[config.mk]
export PLATFORM = ihp-sg13g2
export DESIGN_NAME = axi_bus_flat
export DESIGN_NICKNAME = d
export VERILOG_FILES = /design/src/rtl/axi_bus_pkg.sv /design/src/rtl/axi_bus_if.sv /design/src/rtl/axi_bus_skid.sv /design/src/rtl/axi_bus.sv /design/src/flat_wrapper.sv
export SDC_FILE = /design/constraint.sdc
export NUM_CORES = 1
export LEC_CHECK = 0
export ABC_AREA = 1
export BUFFER_PORTS_ARGS = -buffer_cell sg13g2_buf_2
export CORE_UTILIZATION = 58
export CTS_BUF_LIST = sg13g2_buf_8
export DETAILED_ROUTE_END_ITERATION = 8
export MAX_ROUTING_LAYER = Metal4
export PLACE_DENSITY = 0.84
export SLEW_MARGIN = 5
export SYNTH_ARGS = -nofsm -noshare
export SYNTH_HDL_FRONTEND = slang
export SYNTH_SLANG_ARGS = --single-unit
[constraint.sdc]
create_clock -name clk -period 1.45 [get_ports clk]
set_clock_uncertainty 0.05 [all_clocks]
set_input_delay 0.29 -clock clk [delete_from_list [all_inputs] [get_ports clk]]
set_output_delay 0.29 -clock clk [all_outputs]
set_load 0.02 [all_outputs]
[src/rtl/axi_bus_pkg.sv]
// rtl/axi_bus_pkg.sv - widths and per-channel payload structs for the AXI register slice
package axi_bus_pkg;

    localparam int AXI_ADDR_WIDTH = 32;
    localparam int AXI_DATA_WIDTH = 64;
    localparam int AXI_ID_WIDTH   = 6;
    localparam int AXI_USER_WIDTH = 1;
    localparam int AXI_STRB_WIDTH = AXI_DATA_WIDTH / 8;

    typedef struct packed {
        logic [AXI_ID_WIDTH-1:0]   id;
        logic [AXI_ADDR_WIDTH-1:0] addr;
        logic [7:0]                len;
        logic [2:0]                size;
        logic [1:0]                burst;
        logic                      lock;
        logic [3:0]                cache;
        logic [2:0]                prot;
        logic [3:0]                qos;
        logic [3:0]                region;
        logic [5:0]                atop;
        logic [AXI_USER_WIDTH-1:0] user;
    } aw_chan_t;

    typedef struct packed {
        logic [AXI_DATA_WIDTH-1:0] data;
        logic [AXI_STRB_WIDTH-1:0] strb;
        logic                      last;
        logic [AXI_USER_WIDTH-1:0] user;
    } w_chan_t;

    typedef struct packed {
        logic [AXI_ID_WIDTH-1:0]   id;
        logic [1:0]                resp;
        logic [AXI_USER_WIDTH-1:0] user;
    } b_chan_t;

    typedef struct packed {
        logic [AXI_ID_WIDTH-1:0]   id;
        logic [AXI_ADDR_WIDTH-1:0] addr;
        logic [7:0]                len;
        logic [2:0]                size;
        logic [1:0]                burst;
        logic                      lock;
        logic [3:0]                cache;
        logic [2:0]                prot;
        logic [3:0]                qos;
        logic [3:0]                region;
        logic [AXI_USER_WIDTH-1:0] user;
    } ar_chan_t;

    typedef struct packed {
        logic [AXI_ID_WIDTH-1:0]   id;
        logic [AXI_DATA_WIDTH-1:0] data;
        logic [1:0]                resp;
        logic                      last;
        logic [AXI_USER_WIDTH-1:0] user;
    } r_chan_t;

endpackage

[src/rtl/axi_bus_if.sv]
// rtl/axi_bus_if.sv - full five-channel AXI bus with manager/subordinate modports
interface axi_bus_if;
    import axi_bus_pkg::*;

    logic [AXI_ID_WIDTH-1:0]   aw_id;
    logic [AXI_ADDR_WIDTH-1:0] aw_addr;
    logic [7:0]                aw_len;
    logic [2:0]                aw_size;
    logic [1:0]                aw_burst;
    logic                      aw_lock;
    logic [3:0]                aw_cache;
    logic [2:0]                aw_prot;
    logic [3:0]                aw_qos;
    logic [3:0]                aw_region;
    logic [5:0]                aw_atop;
    logic [AXI_USER_WIDTH-1:0] aw_user;
    logic                      aw_valid;
    logic                      aw_ready;

    logic [AXI_DATA_WIDTH-1:0] w_data;
    logic [AXI_STRB_WIDTH-1:0] w_strb;
    logic                      w_last;
    logic [AXI_USER_WIDTH-1:0] w_user;
    logic                      w_valid;
    logic                      w_ready;

    logic [AXI_ID_WIDTH-1:0]   b_id;
    logic [1:0]                b_resp;
    logic [AXI_USER_WIDTH-1:0] b_user;
    logic                      b_valid;
    logic                      b_ready;

    logic [AXI_ID_WIDTH-1:0]   ar_id;
    logic [AXI_ADDR_WIDTH-1:0] ar_addr;
    logic [7:0]                ar_len;
    logic [2:0]                ar_size;
    logic [1:0]                ar_burst;
    logic                      ar_lock;
    logic [3:0]                ar_cache;
    logic [2:0]                ar_prot;
    logic [3:0]                ar_qos;
    logic [3:0]                ar_region;
    logic [AXI_USER_WIDTH-1:0] ar_user;
    logic                      ar_valid;
    logic                      ar_ready;

    logic [AXI_ID_WIDTH-1:0]   r_id;
    logic [AXI_DATA_WIDTH-1:0] r_data;
    logic [1:0]                r_resp;
    logic                      r_last;
    logic [AXI_USER_WIDTH-1:0] r_user;
    logic                      r_valid;
    logic                      r_ready;

    modport master (
        output aw_id, aw_addr, aw_len, aw_size, aw_burst, aw_lock, aw_cache, aw_prot,
               aw_qos, aw_region, aw_atop, aw_user, aw_valid,
        input  aw_ready,
        output w_data, w_strb, w_last, w_user, w_valid,
        input  w_ready,
        input  b_id, b_resp, b_user, b_valid,
        output b_ready,
        output ar_id, ar_addr, ar_len, ar_size, ar_burst, ar_lock, ar_cache, ar_prot,
               ar_qos, ar_region, ar_user, ar_valid,
        input  ar_ready,
        input  r_id, r_data, r_resp, r_last, r_user, r_valid,
        output r_ready
    );

    modport slave (
        input  aw_id, aw_addr, aw_len, aw_size, aw_burst, aw_lock, aw_cache, aw_prot,
               aw_qos, aw_region, aw_atop, aw_user, aw_valid,
        output aw_ready,
        input  w_data, w_strb, w_last, w_user, w_valid,
        output w_ready,
        output b_id, b_resp, b_user, b_valid,
        input  b_ready,
        input  ar_id, ar_addr, ar_len, ar_size, ar_burst, ar_lock, ar_cache, ar_prot,
               ar_qos, ar_region, ar_user, ar_valid,
        output ar_ready,
        output r_id, r_data, r_resp, r_last, r_user, r_valid,
        input  r_ready
    );

endinterface

[src/rtl/axi_bus_skid.sv]
// rtl/axi_bus_skid.sv - generic 2-entry skid buffer with fully registered outputs
module axi_bus_skid #(
    parameter int WIDTH = 8
) (
    input  logic             clk,
    input  logic             rstn,
    input  logic [WIDTH-1:0] in_data,
    input  logic             in_valid,
    output logic             in_ready,
    output logic [WIDTH-1:0] out_data,
    output logic             out_valid,
    input  logic             out_ready
);

    logic [1:0]       count;
    logic [1:0]       count_next;
    logic [WIDTH-1:0] spare;
    logic             push;
    logic             pop;

    assign push = in_valid && in_ready;
    assign pop  = out_valid && out_ready;

    // Occupancy after this cycle's push/pop.
    always_comb begin
        count_next = count;
        case ({push, pop})
            2'b10:   count_next = count + 2'd1;
            2'b01:   count_next = count - 2'd1;
            default: count_next = count;
        endcase
    end

    // Occupancy and handshake flags; ready/valid come straight from flops.
    always_ff @(posedge clk) begin
        if (!rstn) begin
            count     <= 2'd0;
            in_ready  <= 1'b0;
            out_valid <= 1'b0;
        end else begin
            count     <= count_next;
            in_ready  <= (count_next < 2'd2);
            out_valid <= (count_next != 2'd0);
        end
    end

    // Head register drives the output; spare holds the second beat while stalled.
    always_ff @(posedge clk) begin
        if (!rstn) begin
            out_data <= '0;
            spare    <= '0;
        end else if (pop) begin
            if (count == 2'd2) begin
                out_data <= spare;
            end else if (push) begin
                out_data <= in_data;
            end
        end else if (push) begin
            if (count == 2'd0) begin
                out_data <= in_data;
            end else begin
                spare <= in_data;
            end
        end
    end

endmodule

[src/rtl/axi_bus.sv]
// rtl/axi_bus.sv - AXI4 register slice: one skid buffer per channel
module axi_bus
    import axi_bus_pkg::*;
(
    input  logic      clk,
    input  logic      rstn,
    axi_bus_if.slave  s,
    axi_bus_if.master m
);

    aw_chan_t aw_in, aw_out;
    w_chan_t  w_in,  w_out;
    b_chan_t  b_in,  b_out;
    ar_chan_t ar_in, ar_out;
    r_chan_t  r_in,  r_out;

    assign aw_in = '{id: s.aw_id, addr: s.aw_addr, len: s.aw_len, size: s.aw_size,
                     burst: s.aw_burst, lock: s.aw_lock, cache: s.aw_cache, prot: s.aw_prot,
                     qos: s.aw_qos, region: s.aw_region, atop: s.aw_atop, user: s.aw_user};
    assign w_in  = '{data: s.w_data, strb: s.w_strb, last: s.w_last, user: s.w_user};
    assign b_in  = '{id: m.b_id, resp: m.b_resp, user: m.b_user};
    assign ar_in = '{id: s.ar_id, addr: s.ar_addr, len: s.ar_len, size: s.ar_size,
                     burst: s.ar_burst, lock: s.ar_lock, cache: s.ar_cache, prot: s.ar_prot,
                     qos: s.ar_qos, region: s.ar_region, user: s.ar_user};
    assign r_in  = '{id: m.r_id, data: m.r_data, resp: m.r_resp, last: m.r_last, user: m.r_user};

    assign m.aw_id     = aw_out.id;
    assign m.aw_addr   = aw_out.addr;
    assign m.aw_len    = aw_out.len;
    assign m.aw_size   = aw_out.size;
    assign m.aw_burst  = aw_out.burst;
    assign m.aw_lock   = aw_out.lock;
    assign m.aw_cache  = aw_out.cache;
    assign m.aw_prot   = aw_out.prot;
    assign m.aw_qos    = aw_out.qos;
    assign m.aw_region = aw_out.region;
    assign m.aw_atop   = aw_out.atop;
    assign m.aw_user   = aw_out.user;

    assign m.w_data = w_out.data;
    assign m.w_strb = w_out.strb;
    assign m.w_last = w_out.last;
    assign m.w_user = w_out.user;

    assign s.b_id   = b_out.id;
    assign s.b_resp = b_out.resp;
    assign s.b_user = b_out.user;

    assign m.ar_id     = ar_out.id;
    assign m.ar_addr   = ar_out.addr;
    assign m.ar_len    = ar_out.len;
    assign m.ar_size   = ar_out.size;
    assign m.ar_burst  = ar_out.burst;
    assign m.ar_lock   = ar_out.lock;
    assign m.ar_cache  = ar_out.cache;
    assign m.ar_prot   = ar_out.prot;
    assign m.ar_qos    = ar_out.qos;
    assign m.ar_region = ar_out.region;
    assign m.ar_user   = ar_out.user;

    assign s.r_id   = r_out.id;
    assign s.r_data = r_out.data;
    assign s.r_resp = r_out.resp;
    assign s.r_last = r_out.last;
    assign s.r_user = r_out.user;

    axi_bus_skid #(.WIDTH($bits(aw_chan_t))) u_aw (
        .clk(clk), .rstn(rstn),
        .in_data(aw_in), .in_valid(s.aw_valid), .in_ready(s.aw_ready),
        .out_data(aw_out), .out_valid(m.aw_valid), .out_ready(m.aw_ready)
    );

    axi_bus_skid #(.WIDTH($bits(w_chan_t))) u_w (
        .clk(clk), .rstn(rstn),
        .in_data(w_in), .in_valid(s.w_valid), .in_ready(s.w_ready),
        .out_data(w_out), .out_valid(m.w_valid), .out_ready(m.w_ready)
    );

    axi_bus_skid #(.WIDTH($bits(b_chan_t))) u_b (
        .clk(clk), .rstn(rstn),
        .in_data(b_in), .in_valid(m.b_valid), .in_ready(m.b_ready),
        .out_data(b_out), .out_valid(s.b_valid), .out_ready(s.b_ready)
    );

    axi_bus_skid #(.WIDTH($bits(ar_chan_t))) u_ar (
        .clk(clk), .rstn(rstn),
        .in_data(ar_in), .in_valid(s.ar_valid), .in_ready(s.ar_ready),
        .out_data(ar_out), .out_valid(m.ar_valid), .out_ready(m.ar_ready)
    );

    axi_bus_skid #(.WIDTH($bits(r_chan_t))) u_r (
        .clk(clk), .rstn(rstn),
        .in_data(r_in), .in_valid(m.r_valid), .in_ready(m.r_ready),
        .out_data(r_out), .out_valid(s.r_valid), .out_ready(s.r_ready)
    );

endmodule

[src/flat_wrapper.sv]
// flat-port wrapper written by rule: the top's interface ports become plain ports
module axi_bus_flat import axi_bus_pkg::*;
  (clk, rstn, s_aw_id, s_aw_addr, s_aw_len, s_aw_size, s_aw_burst, s_aw_lock, s_aw_cache, s_aw_prot, s_aw_qos, s_aw_region, s_aw_atop, s_aw_user, s_aw_valid, s_aw_ready, s_w_data, s_w_strb, s_w_last, s_w_user, s_w_valid, s_w_ready, s_b_id, s_b_resp, s_b_user, s_b_valid, s_b_ready, s_ar_id, s_ar_addr, s_ar_len, s_ar_size, s_ar_burst, s_ar_lock, s_ar_cache, s_ar_prot, s_ar_qos, s_ar_region, s_ar_user, s_ar_valid, s_ar_ready, s_r_id, s_r_data, s_r_resp, s_r_last, s_r_user, s_r_valid, s_r_ready, m_aw_id, m_aw_addr, m_aw_len, m_aw_size, m_aw_burst, m_aw_lock, m_aw_cache, m_aw_prot, m_aw_qos, m_aw_region, m_aw_atop, m_aw_user, m_aw_valid, m_aw_ready, m_w_data, m_w_strb, m_w_last, m_w_user, m_w_valid, m_w_ready, m_b_id, m_b_resp, m_b_user, m_b_valid, m_b_ready, m_ar_id, m_ar_addr, m_ar_len, m_ar_size, m_ar_burst, m_ar_lock, m_ar_cache, m_ar_prot, m_ar_qos, m_ar_region, m_ar_user, m_ar_valid, m_ar_ready, m_r_id, m_r_data, m_r_resp, m_r_last, m_r_user, m_r_valid, m_r_ready);
  axi_bus_if s_i ();
  axi_bus_if m_i ();
  input  logic clk;
  input  logic rstn;
  input wire logic [$bits(s_i.aw_id)-1:0] s_aw_id;
  input wire logic [$bits(s_i.aw_addr)-1:0] s_aw_addr;
  input wire logic [$bits(s_i.aw_len)-1:0] s_aw_len;
  input wire logic [$bits(s_i.aw_size)-1:0] s_aw_size;
  input wire logic [$bits(s_i.aw_burst)-1:0] s_aw_burst;
  input wire logic [$bits(s_i.aw_lock)-1:0] s_aw_lock;
  input wire logic [$bits(s_i.aw_cache)-1:0] s_aw_cache;
  input wire logic [$bits(s_i.aw_prot)-1:0] s_aw_prot;
  input wire logic [$bits(s_i.aw_qos)-1:0] s_aw_qos;
  input wire logic [$bits(s_i.aw_region)-1:0] s_aw_region;
  input wire logic [$bits(s_i.aw_atop)-1:0] s_aw_atop;
  input wire logic [$bits(s_i.aw_user)-1:0] s_aw_user;
  input wire logic [$bits(s_i.aw_valid)-1:0] s_aw_valid;
  output wire logic [$bits(s_i.aw_ready)-1:0] s_aw_ready;
  input wire logic [$bits(s_i.w_data)-1:0] s_w_data;
  input wire logic [$bits(s_i.w_strb)-1:0] s_w_strb;
  input wire logic [$bits(s_i.w_last)-1:0] s_w_last;
  input wire logic [$bits(s_i.w_user)-1:0] s_w_user;
  input wire logic [$bits(s_i.w_valid)-1:0] s_w_valid;
  output wire logic [$bits(s_i.w_ready)-1:0] s_w_ready;
  output wire logic [$bits(s_i.b_id)-1:0] s_b_id;
  output wire logic [$bits(s_i.b_resp)-1:0] s_b_resp;
  output wire logic [$bits(s_i.b_user)-1:0] s_b_user;
  output wire logic [$bits(s_i.b_valid)-1:0] s_b_valid;
  input wire logic [$bits(s_i.b_ready)-1:0] s_b_ready;
  input wire logic [$bits(s_i.ar_id)-1:0] s_ar_id;
  input wire logic [$bits(s_i.ar_addr)-1:0] s_ar_addr;
  input wire logic [$bits(s_i.ar_len)-1:0] s_ar_len;
  input wire logic [$bits(s_i.ar_size)-1:0] s_ar_size;
  input wire logic [$bits(s_i.ar_burst)-1:0] s_ar_burst;
  input wire logic [$bits(s_i.ar_lock)-1:0] s_ar_lock;
  input wire logic [$bits(s_i.ar_cache)-1:0] s_ar_cache;
  input wire logic [$bits(s_i.ar_prot)-1:0] s_ar_prot;
  input wire logic [$bits(s_i.ar_qos)-1:0] s_ar_qos;
  input wire logic [$bits(s_i.ar_region)-1:0] s_ar_region;
  input wire logic [$bits(s_i.ar_user)-1:0] s_ar_user;
  input wire logic [$bits(s_i.ar_valid)-1:0] s_ar_valid;
  output wire logic [$bits(s_i.ar_ready)-1:0] s_ar_ready;
  output wire logic [$bits(s_i.r_id)-1:0] s_r_id;
  output wire logic [$bits(s_i.r_data)-1:0] s_r_data;
  output wire logic [$bits(s_i.r_resp)-1:0] s_r_resp;
  output wire logic [$bits(s_i.r_last)-1:0] s_r_last;
  output wire logic [$bits(s_i.r_user)-1:0] s_r_user;
  output wire logic [$bits(s_i.r_valid)-1:0] s_r_valid;
  input wire logic [$bits(s_i.r_ready)-1:0] s_r_ready;
  output wire logic [$bits(m_i.aw_id)-1:0] m_aw_id;
  output wire logic [$bits(m_i.aw_addr)-1:0] m_aw_addr;
  output wire logic [$bits(m_i.aw_len)-1:0] m_aw_len;
  output wire logic [$bits(m_i.aw_size)-1:0] m_aw_size;
  output wire logic [$bits(m_i.aw_burst)-1:0] m_aw_burst;
  output wire logic [$bits(m_i.aw_lock)-1:0] m_aw_lock;
  output wire logic [$bits(m_i.aw_cache)-1:0] m_aw_cache;
  output wire logic [$bits(m_i.aw_prot)-1:0] m_aw_prot;
  output wire logic [$bits(m_i.aw_qos)-1:0] m_aw_qos;
  output wire logic [$bits(m_i.aw_region)-1:0] m_aw_region;
  output wire logic [$bits(m_i.aw_atop)-1:0] m_aw_atop;
  output wire logic [$bits(m_i.aw_user)-1:0] m_aw_user;
  output wire logic [$bits(m_i.aw_valid)-1:0] m_aw_valid;
  input wire logic [$bits(m_i.aw_ready)-1:0] m_aw_ready;
  output wire logic [$bits(m_i.w_data)-1:0] m_w_data;
  output wire logic [$bits(m_i.w_strb)-1:0] m_w_strb;
  output wire logic [$bits(m_i.w_last)-1:0] m_w_last;
  output wire logic [$bits(m_i.w_user)-1:0] m_w_user;
  output wire logic [$bits(m_i.w_valid)-1:0] m_w_valid;
  input wire logic [$bits(m_i.w_ready)-1:0] m_w_ready;
  input wire logic [$bits(m_i.b_id)-1:0] m_b_id;
  input wire logic [$bits(m_i.b_resp)-1:0] m_b_resp;
  input wire logic [$bits(m_i.b_user)-1:0] m_b_user;
  input wire logic [$bits(m_i.b_valid)-1:0] m_b_valid;
  output wire logic [$bits(m_i.b_ready)-1:0] m_b_ready;
  output wire logic [$bits(m_i.ar_id)-1:0] m_ar_id;
  output wire logic [$bits(m_i.ar_addr)-1:0] m_ar_addr;
  output wire logic [$bits(m_i.ar_len)-1:0] m_ar_len;
  output wire logic [$bits(m_i.ar_size)-1:0] m_ar_size;
  output wire logic [$bits(m_i.ar_burst)-1:0] m_ar_burst;
  output wire logic [$bits(m_i.ar_lock)-1:0] m_ar_lock;
  output wire logic [$bits(m_i.ar_cache)-1:0] m_ar_cache;
  output wire logic [$bits(m_i.ar_prot)-1:0] m_ar_prot;
  output wire logic [$bits(m_i.ar_qos)-1:0] m_ar_qos;
  output wire logic [$bits(m_i.ar_region)-1:0] m_ar_region;
  output wire logic [$bits(m_i.ar_user)-1:0] m_ar_user;
  output wire logic [$bits(m_i.ar_valid)-1:0] m_ar_valid;
  input wire logic [$bits(m_i.ar_ready)-1:0] m_ar_ready;
  input wire logic [$bits(m_i.r_id)-1:0] m_r_id;
  input wire logic [$bits(m_i.r_data)-1:0] m_r_data;
  input wire logic [$bits(m_i.r_resp)-1:0] m_r_resp;
  input wire logic [$bits(m_i.r_last)-1:0] m_r_last;
  input wire logic [$bits(m_i.r_user)-1:0] m_r_user;
  input wire logic [$bits(m_i.r_valid)-1:0] m_r_valid;
  output wire logic [$bits(m_i.r_ready)-1:0] m_r_ready;
  assign s_i.aw_id = s_aw_id;
  assign s_i.aw_addr = s_aw_addr;
  assign s_i.aw_len = s_aw_len;
  assign s_i.aw_size = s_aw_size;
  assign s_i.aw_burst = s_aw_burst;
  assign s_i.aw_lock = s_aw_lock;
  assign s_i.aw_cache = s_aw_cache;
  assign s_i.aw_prot = s_aw_prot;
  assign s_i.aw_qos = s_aw_qos;
  assign s_i.aw_region = s_aw_region;
  assign s_i.aw_atop = s_aw_atop;
  assign s_i.aw_user = s_aw_user;
  assign s_i.aw_valid = s_aw_valid;
  assign s_aw_ready = s_i.aw_ready;
  assign s_i.w_data = s_w_data;
  assign s_i.w_strb = s_w_strb;
  assign s_i.w_last = s_w_last;
  assign s_i.w_user = s_w_user;
  assign s_i.w_valid = s_w_valid;
  assign s_w_ready = s_i.w_ready;
  assign s_b_id = s_i.b_id;
  assign s_b_resp = s_i.b_resp;
  assign s_b_user = s_i.b_user;
  assign s_b_valid = s_i.b_valid;
  assign s_i.b_ready = s_b_ready;
  assign s_i.ar_id = s_ar_id;
  assign s_i.ar_addr = s_ar_addr;
  assign s_i.ar_len = s_ar_len;
  assign s_i.ar_size = s_ar_size;
  assign s_i.ar_burst = s_ar_burst;
  assign s_i.ar_lock = s_ar_lock;
  assign s_i.ar_cache = s_ar_cache;
  assign s_i.ar_prot = s_ar_prot;
  assign s_i.ar_qos = s_ar_qos;
  assign s_i.ar_region = s_ar_region;
  assign s_i.ar_user = s_ar_user;
  assign s_i.ar_valid = s_ar_valid;
  assign s_ar_ready = s_i.ar_ready;
  assign s_r_id = s_i.r_id;
  assign s_r_data = s_i.r_data;
  assign s_r_resp = s_i.r_resp;
  assign s_r_last = s_i.r_last;
  assign s_r_user = s_i.r_user;
  assign s_r_valid = s_i.r_valid;
  assign s_i.r_ready = s_r_ready;
  assign m_aw_id = m_i.aw_id;
  assign m_aw_addr = m_i.aw_addr;
  assign m_aw_len = m_i.aw_len;
  assign m_aw_size = m_i.aw_size;
  assign m_aw_burst = m_i.aw_burst;
  assign m_aw_lock = m_i.aw_lock;
  assign m_aw_cache = m_i.aw_cache;
  assign m_aw_prot = m_i.aw_prot;
  assign m_aw_qos = m_i.aw_qos;
  assign m_aw_region = m_i.aw_region;
  assign m_aw_atop = m_i.aw_atop;
  assign m_aw_user = m_i.aw_user;
  assign m_aw_valid = m_i.aw_valid;
  assign m_i.aw_ready = m_aw_ready;
  assign m_w_data = m_i.w_data;
  assign m_w_strb = m_i.w_strb;
  assign m_w_last = m_i.w_last;
  assign m_w_user = m_i.w_user;
  assign m_w_valid = m_i.w_valid;
  assign m_i.w_ready = m_w_ready;
  assign m_i.b_id = m_b_id;
  assign m_i.b_resp = m_b_resp;
  assign m_i.b_user = m_b_user;
  assign m_i.b_valid = m_b_valid;
  assign m_b_ready = m_i.b_ready;
  assign m_ar_id = m_i.ar_id;
  assign m_ar_addr = m_i.ar_addr;
  assign m_ar_len = m_i.ar_len;
  assign m_ar_size = m_i.ar_size;
  assign m_ar_burst = m_i.ar_burst;
  assign m_ar_lock = m_i.ar_lock;
  assign m_ar_cache = m_i.ar_cache;
  assign m_ar_prot = m_i.ar_prot;
  assign m_ar_qos = m_i.ar_qos;
  assign m_ar_region = m_i.ar_region;
  assign m_ar_user = m_i.ar_user;
  assign m_ar_valid = m_i.ar_valid;
  assign m_i.ar_ready = m_ar_ready;
  assign m_i.r_id = m_r_id;
  assign m_i.r_data = m_r_data;
  assign m_i.r_resp = m_r_resp;
  assign m_i.r_last = m_r_last;
  assign m_i.r_user = m_r_user;
  assign m_i.r_valid = m_r_valid;
  assign m_r_ready = m_i.r_ready;
  axi_bus u_core (.clk(clk), .rstn(rstn), .s(s_i), .m(m_i));
endmodule
# ---- Yosys cells after proc, flatten, opt, wreduce, memory -nomap -nowiden
# Cells that the tools add are included.
dict set report classes {
  n_addsub 10
  n_mul 0
  n_div 0
  n_lt_le_gt_ge 5
  n_eq_ne 15
  n_shift 0
  muxes 30
  bitwise 10
  n_reduce_logical 45
}
# operator count
set ops {}
lappend ops {{74-bit 2-to-1 mux} 15}
lappend ops {{68-bit 2-to-1 mux} 5}
lappend ops {{9-bit 2-to-1 mux} 5}
lappend ops {{2-bit nonzero test} 20}
lappend ops {{3-bit AND reduction} 10}
lappend ops {{2-bit equality test, second input constant} 10}
lappend ops {{2-bit case mux with 2 select lines} 5}
lappend ops {{2-bit by 1-bit adder with 2-bit output, second input constant} 5}
lappend ops {{2-bit by 1-bit equality test with 1-bit output, second input constant} 5}
lappend ops {{1-bit logical AND} 10}
lappend ops {{2-bit logical NOT} 5}
lappend ops {{2-bit < comparator, second input constant} 5}
lappend ops {{1-bit NOT} 10}
lappend ops {{2-bit by 1-bit subtractor with 2-bit output, second input constant} 5}
dict set report totals {
  reg_bits 618
  latchBits 0
  ramBits 0
  mem_bits_ro 0
  input_bits 311
  out_inout_bits 309
  word_cells 140
  n_memories 0
}

# ---- Depth between registers and ports, before layout
# Gate-level depths: netlist of the first run.
dict set report depth {
  ltp_word 4
  depth_mapped 11
  mapped_depth_nobuf 7
}

# ---- By module
# A second synthesis of the first run with hierarchy kept.
dict set report hier_totals {
  cells_unflattened 3428
  hier_area_um2 60493.9
}
# module n_inst cells_each area_each_um2 seq_area_each_um2
set modules_own_cells {}
lappend modules_own_cells {{axi_bus_skid at u_core.u_aw ...} 3 841 15168.4 7446.3}
lappend modules_own_cells {{axi_bus_skid at u_core.u_ar} 1 776 13007.4 6858.4}
lappend modules_own_cells {{axi_bus_skid at u_core.u_b} 1 129 1981.3 1077.8}

# ---- Worst setup path before layout of the first run
# OpenSTA, ideal clock, no wires.
dict set report synth_path {
  path_kind {input -> register}
  startpoint {input port s_r_ready}
  endpoint {register u_core.u_r.out_data[12]}
  setup_time_ps 119
  arrival_ps 955
  required_ps 1281
  path_slack_ps 326
  path_stages 8
  path_buffers 3
  path_cell_list {nand2_2 -> buf_4 -> nor2_2 -> buf_16 -> buf_16 -> nor2b_2 -> nor3_2 -> nor2_2}
}
dict set report synth_via {
  elab_chain_cells 3
  word_cells_on_any_way 5
  cone_classes {mux (1); reduce/logical (4)}
}
# element line
set synth_lines {}
lappend synth_lines {{from (decl)} flat_wrapper.sv:52} ;# input wire logic [$bits(s_i.r_ready)-1:0] s_r_ready;
lappend synth_lines {{1-bit logical AND *} axi_bus_skid.sv:22} ;# assign pop = out_valid && out_ready;
lappend synth_lines {{2-bit nonzero test (no source line)} n/a}
lappend synth_lines {{3-bit AND reduction (no source line)} n/a}
lappend synth_lines {{to (signal assigned)} axi_bus_skid.sv:54} ;# out_data <= spare;
lappend synth_lines {{to (signal assigned)} axi_bus_skid.sv:56} ;# out_data <= in_data;
lappend synth_lines {{to (signal assigned)} axi_bus_skid.sv:60} ;# out_data <= in_data;
lappend synth_lines {{to (decl)} axi_bus_skid.sv:10} ;# output logic [WIDTH-1:0] out_data,
# Every way passes the cells marked *; elsewhere a longest branch is shown, timed or not.
# A chain may end at the register's enable or synchronous reset.

# ---- Worst setup path after layout of the first run
dict set report layout_path {
  startpoint {register u_core.u_ar.out_valid}
  endpoint {register u_core.u_ar.out_data[22]}
}
dict set report layout_via {
  elab_chain_cells 3
  word_cells_on_any_way 5
  cone_classes {mux (1); reduce/logical (4)}
}
# element line
set layout_lines {}
lappend layout_lines {{from (decl)} axi_bus_skid.sv:11} ;# output logic out_valid,
lappend layout_lines {{from (signal assigned)} axi_bus_skid.sv:43} ;# out_valid <= (count_next != 2'd0);
lappend layout_lines {{1-bit logical AND *} axi_bus_skid.sv:22}
lappend layout_lines {{2-bit nonzero test (no source line)} n/a}
lappend layout_lines {{3-bit AND reduction (no source line)} n/a}
lappend layout_lines {{to (signal assigned)} axi_bus_skid.sv:54}
lappend layout_lines {{to (signal assigned)} axi_bus_skid.sv:56}
lappend layout_lines {{to (signal assigned)} axi_bus_skid.sv:60}
lappend layout_lines {{to (decl)} axi_bus_skid.sv:10}
# Marks and branches as above.

==> results of run 1 <==
## cells by family after synthesis
kind of cell / synth area share
and+or+nand+nor: 0.236
AOI/OAI and AO/OA: 0.137
other: 0.000120
DFF: 0.502
xor gates and xnor gates: 0.00120
buffers and inverters: 0.123
## final cells by class
cell class / instances / area share
sequential: 618 / 0.421
tie: 618 / 0.0623
clock inverter: 3 / 0.000302
inverter: 340 / 0.0269
clock buffer: 97 / 0.0318
multi-input combinational: 2198 / 0.313
timing repair buffer: 1105 / 0.145
## timing repair
action / CTS / global route
endpoints found under the setup margin: 2 / 9
setup buffers: 0 / 4
endpoints found under the hold margin: 0 / 1
resized for setup: 1 / 2
pin swaps: 0 / 2
hold buffers: 0 / 1
gates cloned: 0 / 0
## cells in the mapped netlist
master | instances | share of area
nand2_2 | 25 | 0.0045
buf_4 | 76 | 0.018
nor2_2 | 434 | 0.078
nand2_1 | 25 | 0.0030
nor2b_2 | 180 | 0.038
dfrbpq_1 | 618 | 0.50
a21oi_1 | 309 | 0.047
nor2_1 | 174 | 0.021
buf_1 | 53 | 0.0064
xnor2_1 | 5 | 0.0012
inv_1 | 320 | 0.029
nor3_2 | 200 | 0.054
tiehi | 1 | 0.00012
inv_8 | 1 | 0.00030
buf_8 | 61 | 0.024
nor2b_1 | 119 | 0.018
nand2b_1 | 5 | 0.00075
nand3_1 | 25 | 0.0038
inv_4 | 11 | 0.0020
buf_2 | 28 | 0.0042
o21ai_1 | 598 | 0.090
inv_2 | 8 | 0.00096
nor3_1 | 99 | 0.015
buf_16 | 51 | 0.038
## worst min-delay path, delay by kind of cell
family                 cells  cell delay [ns]
AOI/OAI and AO/OA          2             0.11
buffers and inverters      1             0.06
## routing by layer
| metal | up-vias | share of wire | wire length (um) | track usage |
|---|---|---|---|---|
| Metal1 | 14100 | - | - | - |
| Metal4 | 0 | 0.016 | 2110 | 0.000264 |
| Metal3 | 469 | 0.51 | 65900 | 0.238 |
| Metal5 | - | 0 | 0 | - |
| Metal2 | 11500 | 0.47 | 60200 | 0.270 |
## per-stage QoR
step           power [mW]  hold slack [ns]
2_1_floorplan        38.5            0.219
3_3_place_gp         42.3            0.229
3_5_place_dp         42.7            0.232
4_1_cts              51.8           0.0104
5_1_grt              53.8          0.00249
6_report             51.9           0.0704
## state kept, by name, summed over array words and instances (netlist names), 2 cells and up
| signal | flops |
|---|---|
| u_core.u_r.spare | 74 |
| u_core.u_r.count | 2 |
| u_core.u_ar.count | 2 |
| u_core.u_r.out_data | 74 |
| u_core.u_aw.count | 2 |
| u_core.u_ar.spare | 68 |
| u_core.u_b.count | 2 |
| u_core.u_aw.spare | 74 |
| u_core.u_b.spare | 9 |
| u_core.u_w.count | 2 |
| u_core.u_w.spare | 74 |
| u_core.u_ar.out_data | 68 |
| u_core.u_aw.out_data | 74 |
| u_core.u_w.out_data | 74 |
| u_core.u_b.out_data | 9 |
## worst paths after layout
path                              start                        to  slack (ns)
setup / recovery  u_core.u_ar.out_valid  u_core.u_ar.out_data[22]        0.05
hold / removal                m_b_id[0]       u_core.u_b.spare[3]        0.07
setup reg to reg  u_core.u_ar.out_valid  u_core.u_ar.out_data[22]        0.05
hold reg to reg   u_core.u_ar.spare[39]     u_core.u_ar.spare[39]        0.24
## power by group through the flow
stage	sequential, mW	combinational, mW	clock, mW
3_3_place_gp	30.0	12.3	0
6_report	29.9	12.8	9.17
2_1_floorplan	31.1	7.40	0
5_1_grt	30.1	13.9	9.80
3_5_place_dp	30.1	12.6	0
4_1_cts	29.9	12.7	9.23
==> flow_metrics.tcl, run 1 <==
set metrics [dict create \
    start_util 0.590 \
    power.combinational.fraction 0.247 \
    dr.first_iter.drc_count 1248 \
    first_global_vias 27800 \
    flow.area_growth_from_synthesis_pct 19.5 \
    place.detailed.instances 4874 \
    grt_util_all_layers 0.175 \
    layoutNonFillerInstCount 4979 \
    critical_path_cell_count 7 \
    postSynthCellCount 3426 \
    dieArea_sq_um 128000 \
    rsz_0062_raised_after_global_routing "false" \
    final_cell_mix "buf_2 (718), dfrbpq_1 (618), tiehi (618)" \
    antenna-diode-count 0 \
    wire_length_of_the_first_global_routing_pass_um 192000 \
    timing_hold_violations_final 0 \
    cts.sink_count 618 \
    critPathKind "register to register" \
    grt_antenna_before_repair 0 \
    clk_transition_reported_paths_ns 0.03 \
    worst-endpoint-arrival_ns 1.61 \
    final_net_count 5287 \
    layout_setup_ws_ns 0.0477 \
    drt_wl_total_um 128000 \
    cell_with_the_largest_stage_delay_on_the_worst_path "nor3_1" \
    post_drt_via_cell_ratio 5.24 \
    clkLatencyLatePin_ns 0.38 \
    critPathBufInv 2 \
    final_layout_size_suffix_gt1_frac 0.353 \
    seq_power_share 0.576 \
    port_buffers 619 \
    antenna_violating_nets_left 0 \
    nWellTaps 0 \
    tritoncts "built" \
    internal_power_mw 38.3 \
    finalSetupTns_ns 0 \
    p_switching_mw 13.6 \
    status "finished, violations left" \
    clock_tree.htree_level_count 4 \
    pre_cts_ws_ns -0.142 \
    setup_viol_count_final 0 \
    worst_hold_path.num_cells 3 \
    hold_path_class "input port to register" \
    clockBufferDepth 3 \
    finish.utilization 0.705 \
    synth.ff_latch_count 618 \
    min_period_over_period 0.967 \
    ff_latch_area_sq_um 30300 \
    fanout_violations 1 \
    layout.cells.most_common "buf_2" \
    hpwlAfterDp_um 105000 \
    avgRoutedWirePerCell_um 25.7 \
    worst_slew_pin_slew_ns 0.265 \
    fill_cells 4713 \
    fmax_ghz 0.713 \
    grt-ovfl-total 0 \
    worstPathRequired_ns 1.65 \
    worst_ir_drop_vdd_v 0.0221 \
    cts-buffers-inserted 95 \
    design_area_sq_um 72000 \
    drt-pass1-iter-count 5 \
    grt_max_degree 17 \
    ff2ff_path_depth 7 \
    die_w_um 357 \
    placeableCoreArea_sq_um 102000 \
    synth_area_sq_um 60300 \
    crit_end_category "register" \
    violations "fanout limit" \
    timing.max_cap.violations 0 \
    placed_area_sq_um 69600 \
    critical_path_peak_fanout 7 \
    cp_slowest_stage_delay_ns 0.25 \
    proportion_of_total_power_due_to_net_switching 0.262 \
    seq_area_frac_synth 0.502 \
    io_pins 620 \
    via_count 26100 \
    maxSlewHeadroom 0.894 \
    gp_congestion 0.783 \
    worstSetupStartpointType "register" \
    chipHeight_um 357 \
    ys_types 24 \
    power.density_nw_per_um2 721 \
    p_leak_nw 2350 \
    ys.warnings.count 1 \
    critical-path-top-delay-family "simple AND/OR/NAND/NOR gates" \
    multi_input_comb_area_sq_um 22500 \
    clockRootBuffer "buf_8" \
    crit_chain "nand2_2, nand2_2, nand2_2, buf_4, buf_1, nor3_1, nor2_1" \
    finalWorstPathRequiredPeriod_ns 1.40 \
    postSynthAreaPerCell_sq_um 17.6 \
    drc 0 \
    report.final.slew_viol_count 0 \
    count_of_standard_cell_rows 84 \
    power.share.clock 0.177 \
    cp_common_cell "nand2_2" \
]
(Power assumes the default switching activity.)
==> run 2: changes to the inputs <==
--- a/config.mk
+++ b/config.mk
@@ -9,9 +9,12 @@
 export BUFFER_PORTS_ARGS = -buffer_cell sg13g2_buf_2
 export CORE_UTILIZATION = 58
 export CTS_BUF_LIST = sg13g2_buf_8
+export CTS_CLUSTER_SIZE = 7
 export DETAILED_ROUTE_END_ITERATION = 8
+export GPL_TIMING_DRIVEN = 0
 export MAX_ROUTING_LAYER = Metal4
 export PLACE_DENSITY = 0.84
+export REMOVE_ABC_BUFFERS = 1
 export SLEW_MARGIN = 5
 export SYNTH_ARGS = -nofsm -noshare
 export SYNTH_HDL_FRONTEND = slang
==> flow_metrics.tcl, run 2 (synthesis results as in run 1) <==
set metrics [dict create \
    status "finished, violations left" \
    violations "fanout limit" \
    clock_tree.htree_level_count 4 \
    nWellTaps 0 \
    worst_hold_slack_ns 0.0591 \
    fill_cells 4766 \
    chipHeight_um 357 \
    setup_viol_count_final 0 \
    wire_length_of_the_first_global_routing_pass_um 202000 \
    drt_wl_total_um 138000 \
    worst_hold_path.num_cells 3 \
    worst_ir_drop_vdd_v 0.0157 \
    clk_transition_reported_paths_ns 0.03 \
    flow.area_growth_from_synthesis_pct 18.4 \
    ff2ff_path_depth 10 \
    dr_wl_metal4_um 3840 \
    grt_max_degree 17 \
    antenna_violating_nets_left 0 \
    worstPathRequired_ns 1.65 \
    first_global_vias 27400 \
    fanout_violations 1 \
    final_layout_size_suffix_gt1_frac 0.355 \
    grt_util_all_layers 0.188 \
    cts-buffers-inserted 106 \
    clockRootBuffer "buf_8" \
    finalSetupTns_ns 0 \
    min_period_over_period 0.965 \
    fmax_ghz 0.715 \
    route.metal3.wl_um 67400 \
    reg2reg_slack_ns 0.08 \
    start_util 0.590 \
    die_w_um 357 \
    dr.first_iter.drc_count 1271 \
    count_of_standard_cell_rows 84 \
    grt_antenna_before_repair 0 \
    post_drt_via_cell_ratio 5.40 \
    hold_path_class "input port to register" \
    holdCritStartpoint "s_w_data[41]" \
    antenna-diode-count 0 \
    worstSetupStartpointType "input port" \
    drc 0 \
    final_cell_mix "buf_2 (721), dfrbpq_1 (618), tiehi (618)" \
    worst_slew_pin_slew_ns 0.305 \
    placeableCoreArea_sq_um 102000 \
    critical_path.reg2reg.startpoint "u_core.u_w.count[0]" \
    io_pins 620 \
    final_net_count 5244 \
    port_buffers 619 \
    crit_end_category "register" \
    p_leak_nw 2370 \
    grt-ovfl-total 0 \
    routedLengthmetal2_um 66600 \
    layout.cells.most_common "buf_2" \
    clkLatencyLatePin_ns 0.39 \
    via_count 26700 \
    worst_r2r_endpoint "u_core.u_w.out_data[26]" \
    critPathKind "input port to register" \
    timing_hold_violations_final 0 \
    critical_path_peak_fanout 8 \
    finalWorstPathRequiredPeriod_ns 1.40 \
    drt-pass1-iter-count 5 \
    maxSlewHeadroom 0.878 \
    timing.max_cap.violations 0 \
    gp_congestion 0.752 \
    dieArea_sq_um 128000 \
    report.final.slew_viol_count 0 \
    cts.sink_count 618 \
    clockBufferDepth 3 \
    tritoncts "built" \
    avgRoutedWirePerCell_um 27.9 \
    hpwlAfterDp_um 108000 \
    min_to "u_core.u_w.spare[51]" \
    worst-endpoint-arrival_ns 1.60 \
    power.density_nw_per_um2 744 \
]
## run 2: cell types whose count changed in the layout (fill, tap and decap cells not counted), sizes merged
cell,before,now
inv,343,341
dlygate4sd3,1,5
buf,1201,1159
## run 2: layout make-up
type / instances / area [sq um] / area share
tie cells: 618 / 4490 / 0.0629
repair buffers: 1051 / 9430 / 0.132
clock buffers: 113 / 2670 / 0.0374
clock inverters: 1 / 10.9 / 0.000153
inverters: 340 / 1940 / 0.0272
flip-flops and latches: 618 / 30300 / 0.424
multi-input cells: 2198 / 22500 / 0.316
## run 2: worst max path at each step
stage	slack, ns	start	cells past startpoint	end
final	0.05	rstn	7	u_core.u_ar.spare[53]
after global routing	-0.006	u_core.u_ar.count[0]	11	u_core.u_ar.out_data[18]
after CTS	-0.07	u_core.u_r.out_valid	9	u_core.u_r.spare[67]
after detailed placement	-0.84	s_r_ready	13	u_core.u_r.out_data[69]
after global placement	-5.34	rstn	5	u_core.u_aw.out_valid
after floorplan	-2.49	m_r_valid	5	u_core.u_r.spare[0]
## run 2: where the power goes
part	switching, mW	internal [mW]
Clock	4.52	5.72
Sequential	1.45	28.5
Combinational	8.26	4.66
## run 2: metrics by stage
stage                     utilization  instance area, sq um  total power [mW]  cells  setup WS [ns]
after floorplan                     -                 59200              37.1   3774          -2.49
after global placement          0.635                 64900              43.0   4393          -5.34
after detailed placement        0.665                 67900              42.5   4819         -0.838
after CTS                       0.695                 70900              52.8   4929        -0.0731
after global routing            0.699                 71300              55.0   4939       -0.00634
final                           0.699                 71300              53.1   4939         0.0507
## run 2: repair_timing
action / CTS / global route
hold endpoints to repair: 0 / 5
setup endpoints to repair: 399 / 344
resized for setup: 124 / 86
pin swaps: 5 / 4
hold buffers: 0 / 5
setup buffers: 13 / 7
## run 2: routing by layer
layer | global-route usage | vias to the layer above | part of all wire
Metal1 | - | 14100 | -
Metal2 | 0.309 | 12000 | 0.48
Metal3 | 0.240 | 592 | 0.49
Metal4 | 0.00132 | 0 | 0.028
Metal5 | - | - | 0
## run 2: critical path, cell delays in order
cell and delay (ns):
buf_2 0.17, buf_1 0.27, buf_1 0.20, buf_1 0.21
buf_1 0.24, o21ai_1 0.11, a21oi_1 0.11
==> run 3: changes to the inputs <==
--- a/config.mk
+++ b/config.mk
@@ -7,6 +7,7 @@
 export LEC_CHECK = 0
 export ABC_AREA = 1
 export BUFFER_PORTS_ARGS = -buffer_cell sg13g2_buf_2
+export CORE_ASPECT_RATIO = 0.6
 export CORE_UTILIZATION = 58
 export CTS_BUF_LIST = sg13g2_buf_8
 export CTS_CLUSTER_SIZE = 7
@@ -15,6 +16,7 @@
 export MAX_ROUTING_LAYER = Metal4
 export PLACE_DENSITY = 0.84
 export REMOVE_ABC_BUFFERS = 1
+export SKIP_LAST_GASP = 1
 export SLEW_MARGIN = 5
 export SYNTH_ARGS = -nofsm -noshare
 export SYNTH_HDL_FRONTEND = slang
==> constraint.sdc (replaced) <==
create_clock -name clk -period 1.55 [get_ports clk]
set_clock_uncertainty 0.05 [all_clocks]
set_input_delay 0.31 -clock clk [delete_from_list [all_inputs] [get_ports clk]]
set_output_delay 0.31 -clock clk [all_outputs]
set_load 0.02 [all_outputs]
==> flow_metrics.tcl, run 3 (synthesis results as in run 1) <==
set metrics [dict create \
    setup_viol_count_final 0 \
    antenna-diode-count 0 \
    first_global_vias 27800 \
    port_buffers 619 \
    timing_hold_violations_final 0 \
    dieArea_sq_um 128000 \
    wire_length_of_the_first_global_routing_pass_um 206000 \
    fanout_violations 1 \
    design_area_sq_um 71400 \
    cp_slowest_stage_delay_ns 0.22 \
    worstSetupStartpointType "register" \
    clockBufferDepth 3 \
    violations "fanout limit" \
    via_count 27700 \
    cts.sink_count 618 \
    fmax_ghz 0.668 \
    critical-path-top-delay-family "buffers and inverters" \
    report.final.slew_viol_count 0 \
    min_period_over_period 0.966 \
    crit_chain "nand2_2, nor2_2, buf_8, buf_4, inv_8, buf_2, buf_4, buf_2, nor2_1, nor3_1, nor2_1" \
    clockRootBuffer "buf_8" \
    clock_tree.htree_level_count 4 \
    power.combinational.fraction 0.247 \
    avgRoutedWirePerCell_um 28.3 \
    cell_with_the_largest_stage_delay_on_the_worst_path "dfrbpq_1" \
    worst_ir_drop_vdd_v 0.0150 \
    proportion_of_total_power_due_to_net_switching 0.267 \
    chipHeight_um 285 \
    die_w_um 451 \
    worst-endpoint-arrival_ns 1.69 \
    io_pins 620 \
    dr.first_iter.drc_count 1964 \
    flow.area_growth_from_synthesis_pct 18.5 \
    grt_antenna_before_repair 0 \
    start_util 0.590 \
    p_leak_nw 2370 \
    final_layout_size_suffix_gt1_frac 0.354 \
    drt-pass1-iter-count 5 \
    power.share.clock 0.193 \
    gp_congestion 0.677 \
    tritoncts "built" \
    route.metal3.wl_um 56300 \
    grt-ovfl-total 0 \
    postCtsHoldBufs 0 \
    worstPathRequired_ns 1.74 \
    grt_util_all_layers 0.187 \
    drt_wl_total_um 140000 \
    placeableCoreArea_sq_um 102000 \
    status "finished, violations left" \
    post_drt_via_cell_ratio 5.61 \
    layout.cells.most_common "buf_2" \
    finalWorstPathRequiredPeriod_ns 1.50 \
    final_net_count 5250 \
    dr_wl_metal4_um 8360 \
    count_of_standard_cell_rows 65 \
    seq_power_share 0.560 \
    hold_path_class "input port to register" \
    timing.max_cap.violations 0 \
    hpwlAfterDp_um 110000 \
    crit_end_category "register" \
    power.density_nw_per_um2 695 \
    grt_max_degree 17 \
    maxSlewHeadroom 0.874 \
    cts-buffers-inserted 106 \
    critPathBufInv 6 \
    critPathKind "register to register" \
    worst_slew_pin_slew_ns 0.316 \
    clk_transition_reported_paths_ns 0.03 \
    finish.utilization 0.699 \
    rsz_0062_raised_after_global_routing "true" \
    critical_path_peak_fanout 8 \
    p_switching_mw 13.3 \
    antenna_violating_nets_left 0 \
    clkLatencyLatePin_ns 0.37 \
    placed_area_sq_um 67900 \
    drc 0 \
    final_cell_mix "buf_2 (719), tiehi (618), dfrbpq_1 (617)" \
    routedLengthmetal2_um 75000 \
    nWellTaps 0 \
    internal_power_mw 36.4 \
]
-- run 3: what timing repair did --
item	CTS	global route
setup endpoints to repair	405	295
pin swaps	8	4
gates cloned	0	0
gates resized for setup	127	84
setup buffers	16	6
-- run 3: through the flow --
step           TNS [ns]  total power, mW  setup WS [ns]  cells  hold slack (ns)
2_1_floorplan  -1010.06             34.7          -2.41   3774            0.218
3_3_place_gp   -2591.02             40.2          -5.48   4393            0.231
3_5_place_dp    -243.71             39.7          -1.13   4819            0.232
4_1_cts          -0.101             49.4        -0.0248   4940           0.0401
5_1_grt          -0.329             51.5        -0.0311   4945           0.0174
6_report              0             49.7         0.0523   4945           0.0956
-- run 3: path summary, 6_finish.rpt --
path | startpoint | end | slack, ns | depth (start not counted)
setup / recovery | u_core.u_ar.out_valid | u_core.u_ar.out_data[7] | 0.05 | 11
hold / removal | m_r_data[60] | u_core.u_r.spare[64] | 0.1 | 3
setup reg to reg | u_core.u_ar.out_valid | u_core.u_ar.out_data[7] | 0.05 | 11
hold reg to reg | u_core.u_b.spare[8] | u_core.u_b.spare[8] | 0.24 | 2
-- run 3: worst min-delay path, stage by stage --
cell and delay [ns]:
buf_2 0.06, o21ai_1 0.08, a21oi_1 0.03
-- run 3: area by class of cell --
class                           count  area (sq um)
Clock buffer                      113          2670
Timing Repair Buffer             1057          9490
Tie cell                          618          4490
Sequential cell                   618         30300
Inverter                          340          1940
Multi-Input combinational cell   2198         22500
Clock inverter                      1          10.9
Fill cell                        4763         30700
-- run 3: metal layers --
metal   share of wire  GRT usage
Metal3           0.40      0.201
Metal4          0.060    0.00916
Metal2           0.54      0.347
Metal5              0          -
-- run 3: power groups by stage --
stage               Combinational (mW)  Clock [mW]  Sequential [mW]
global route                      13.3        10.2             28.0
global placement                  12.3           0             27.9
detailed placement                11.7           0             28.0
finish                            12.2        9.59             27.8
floorplan                         5.56           0             29.1
CTS                               12.0        9.60             27.8
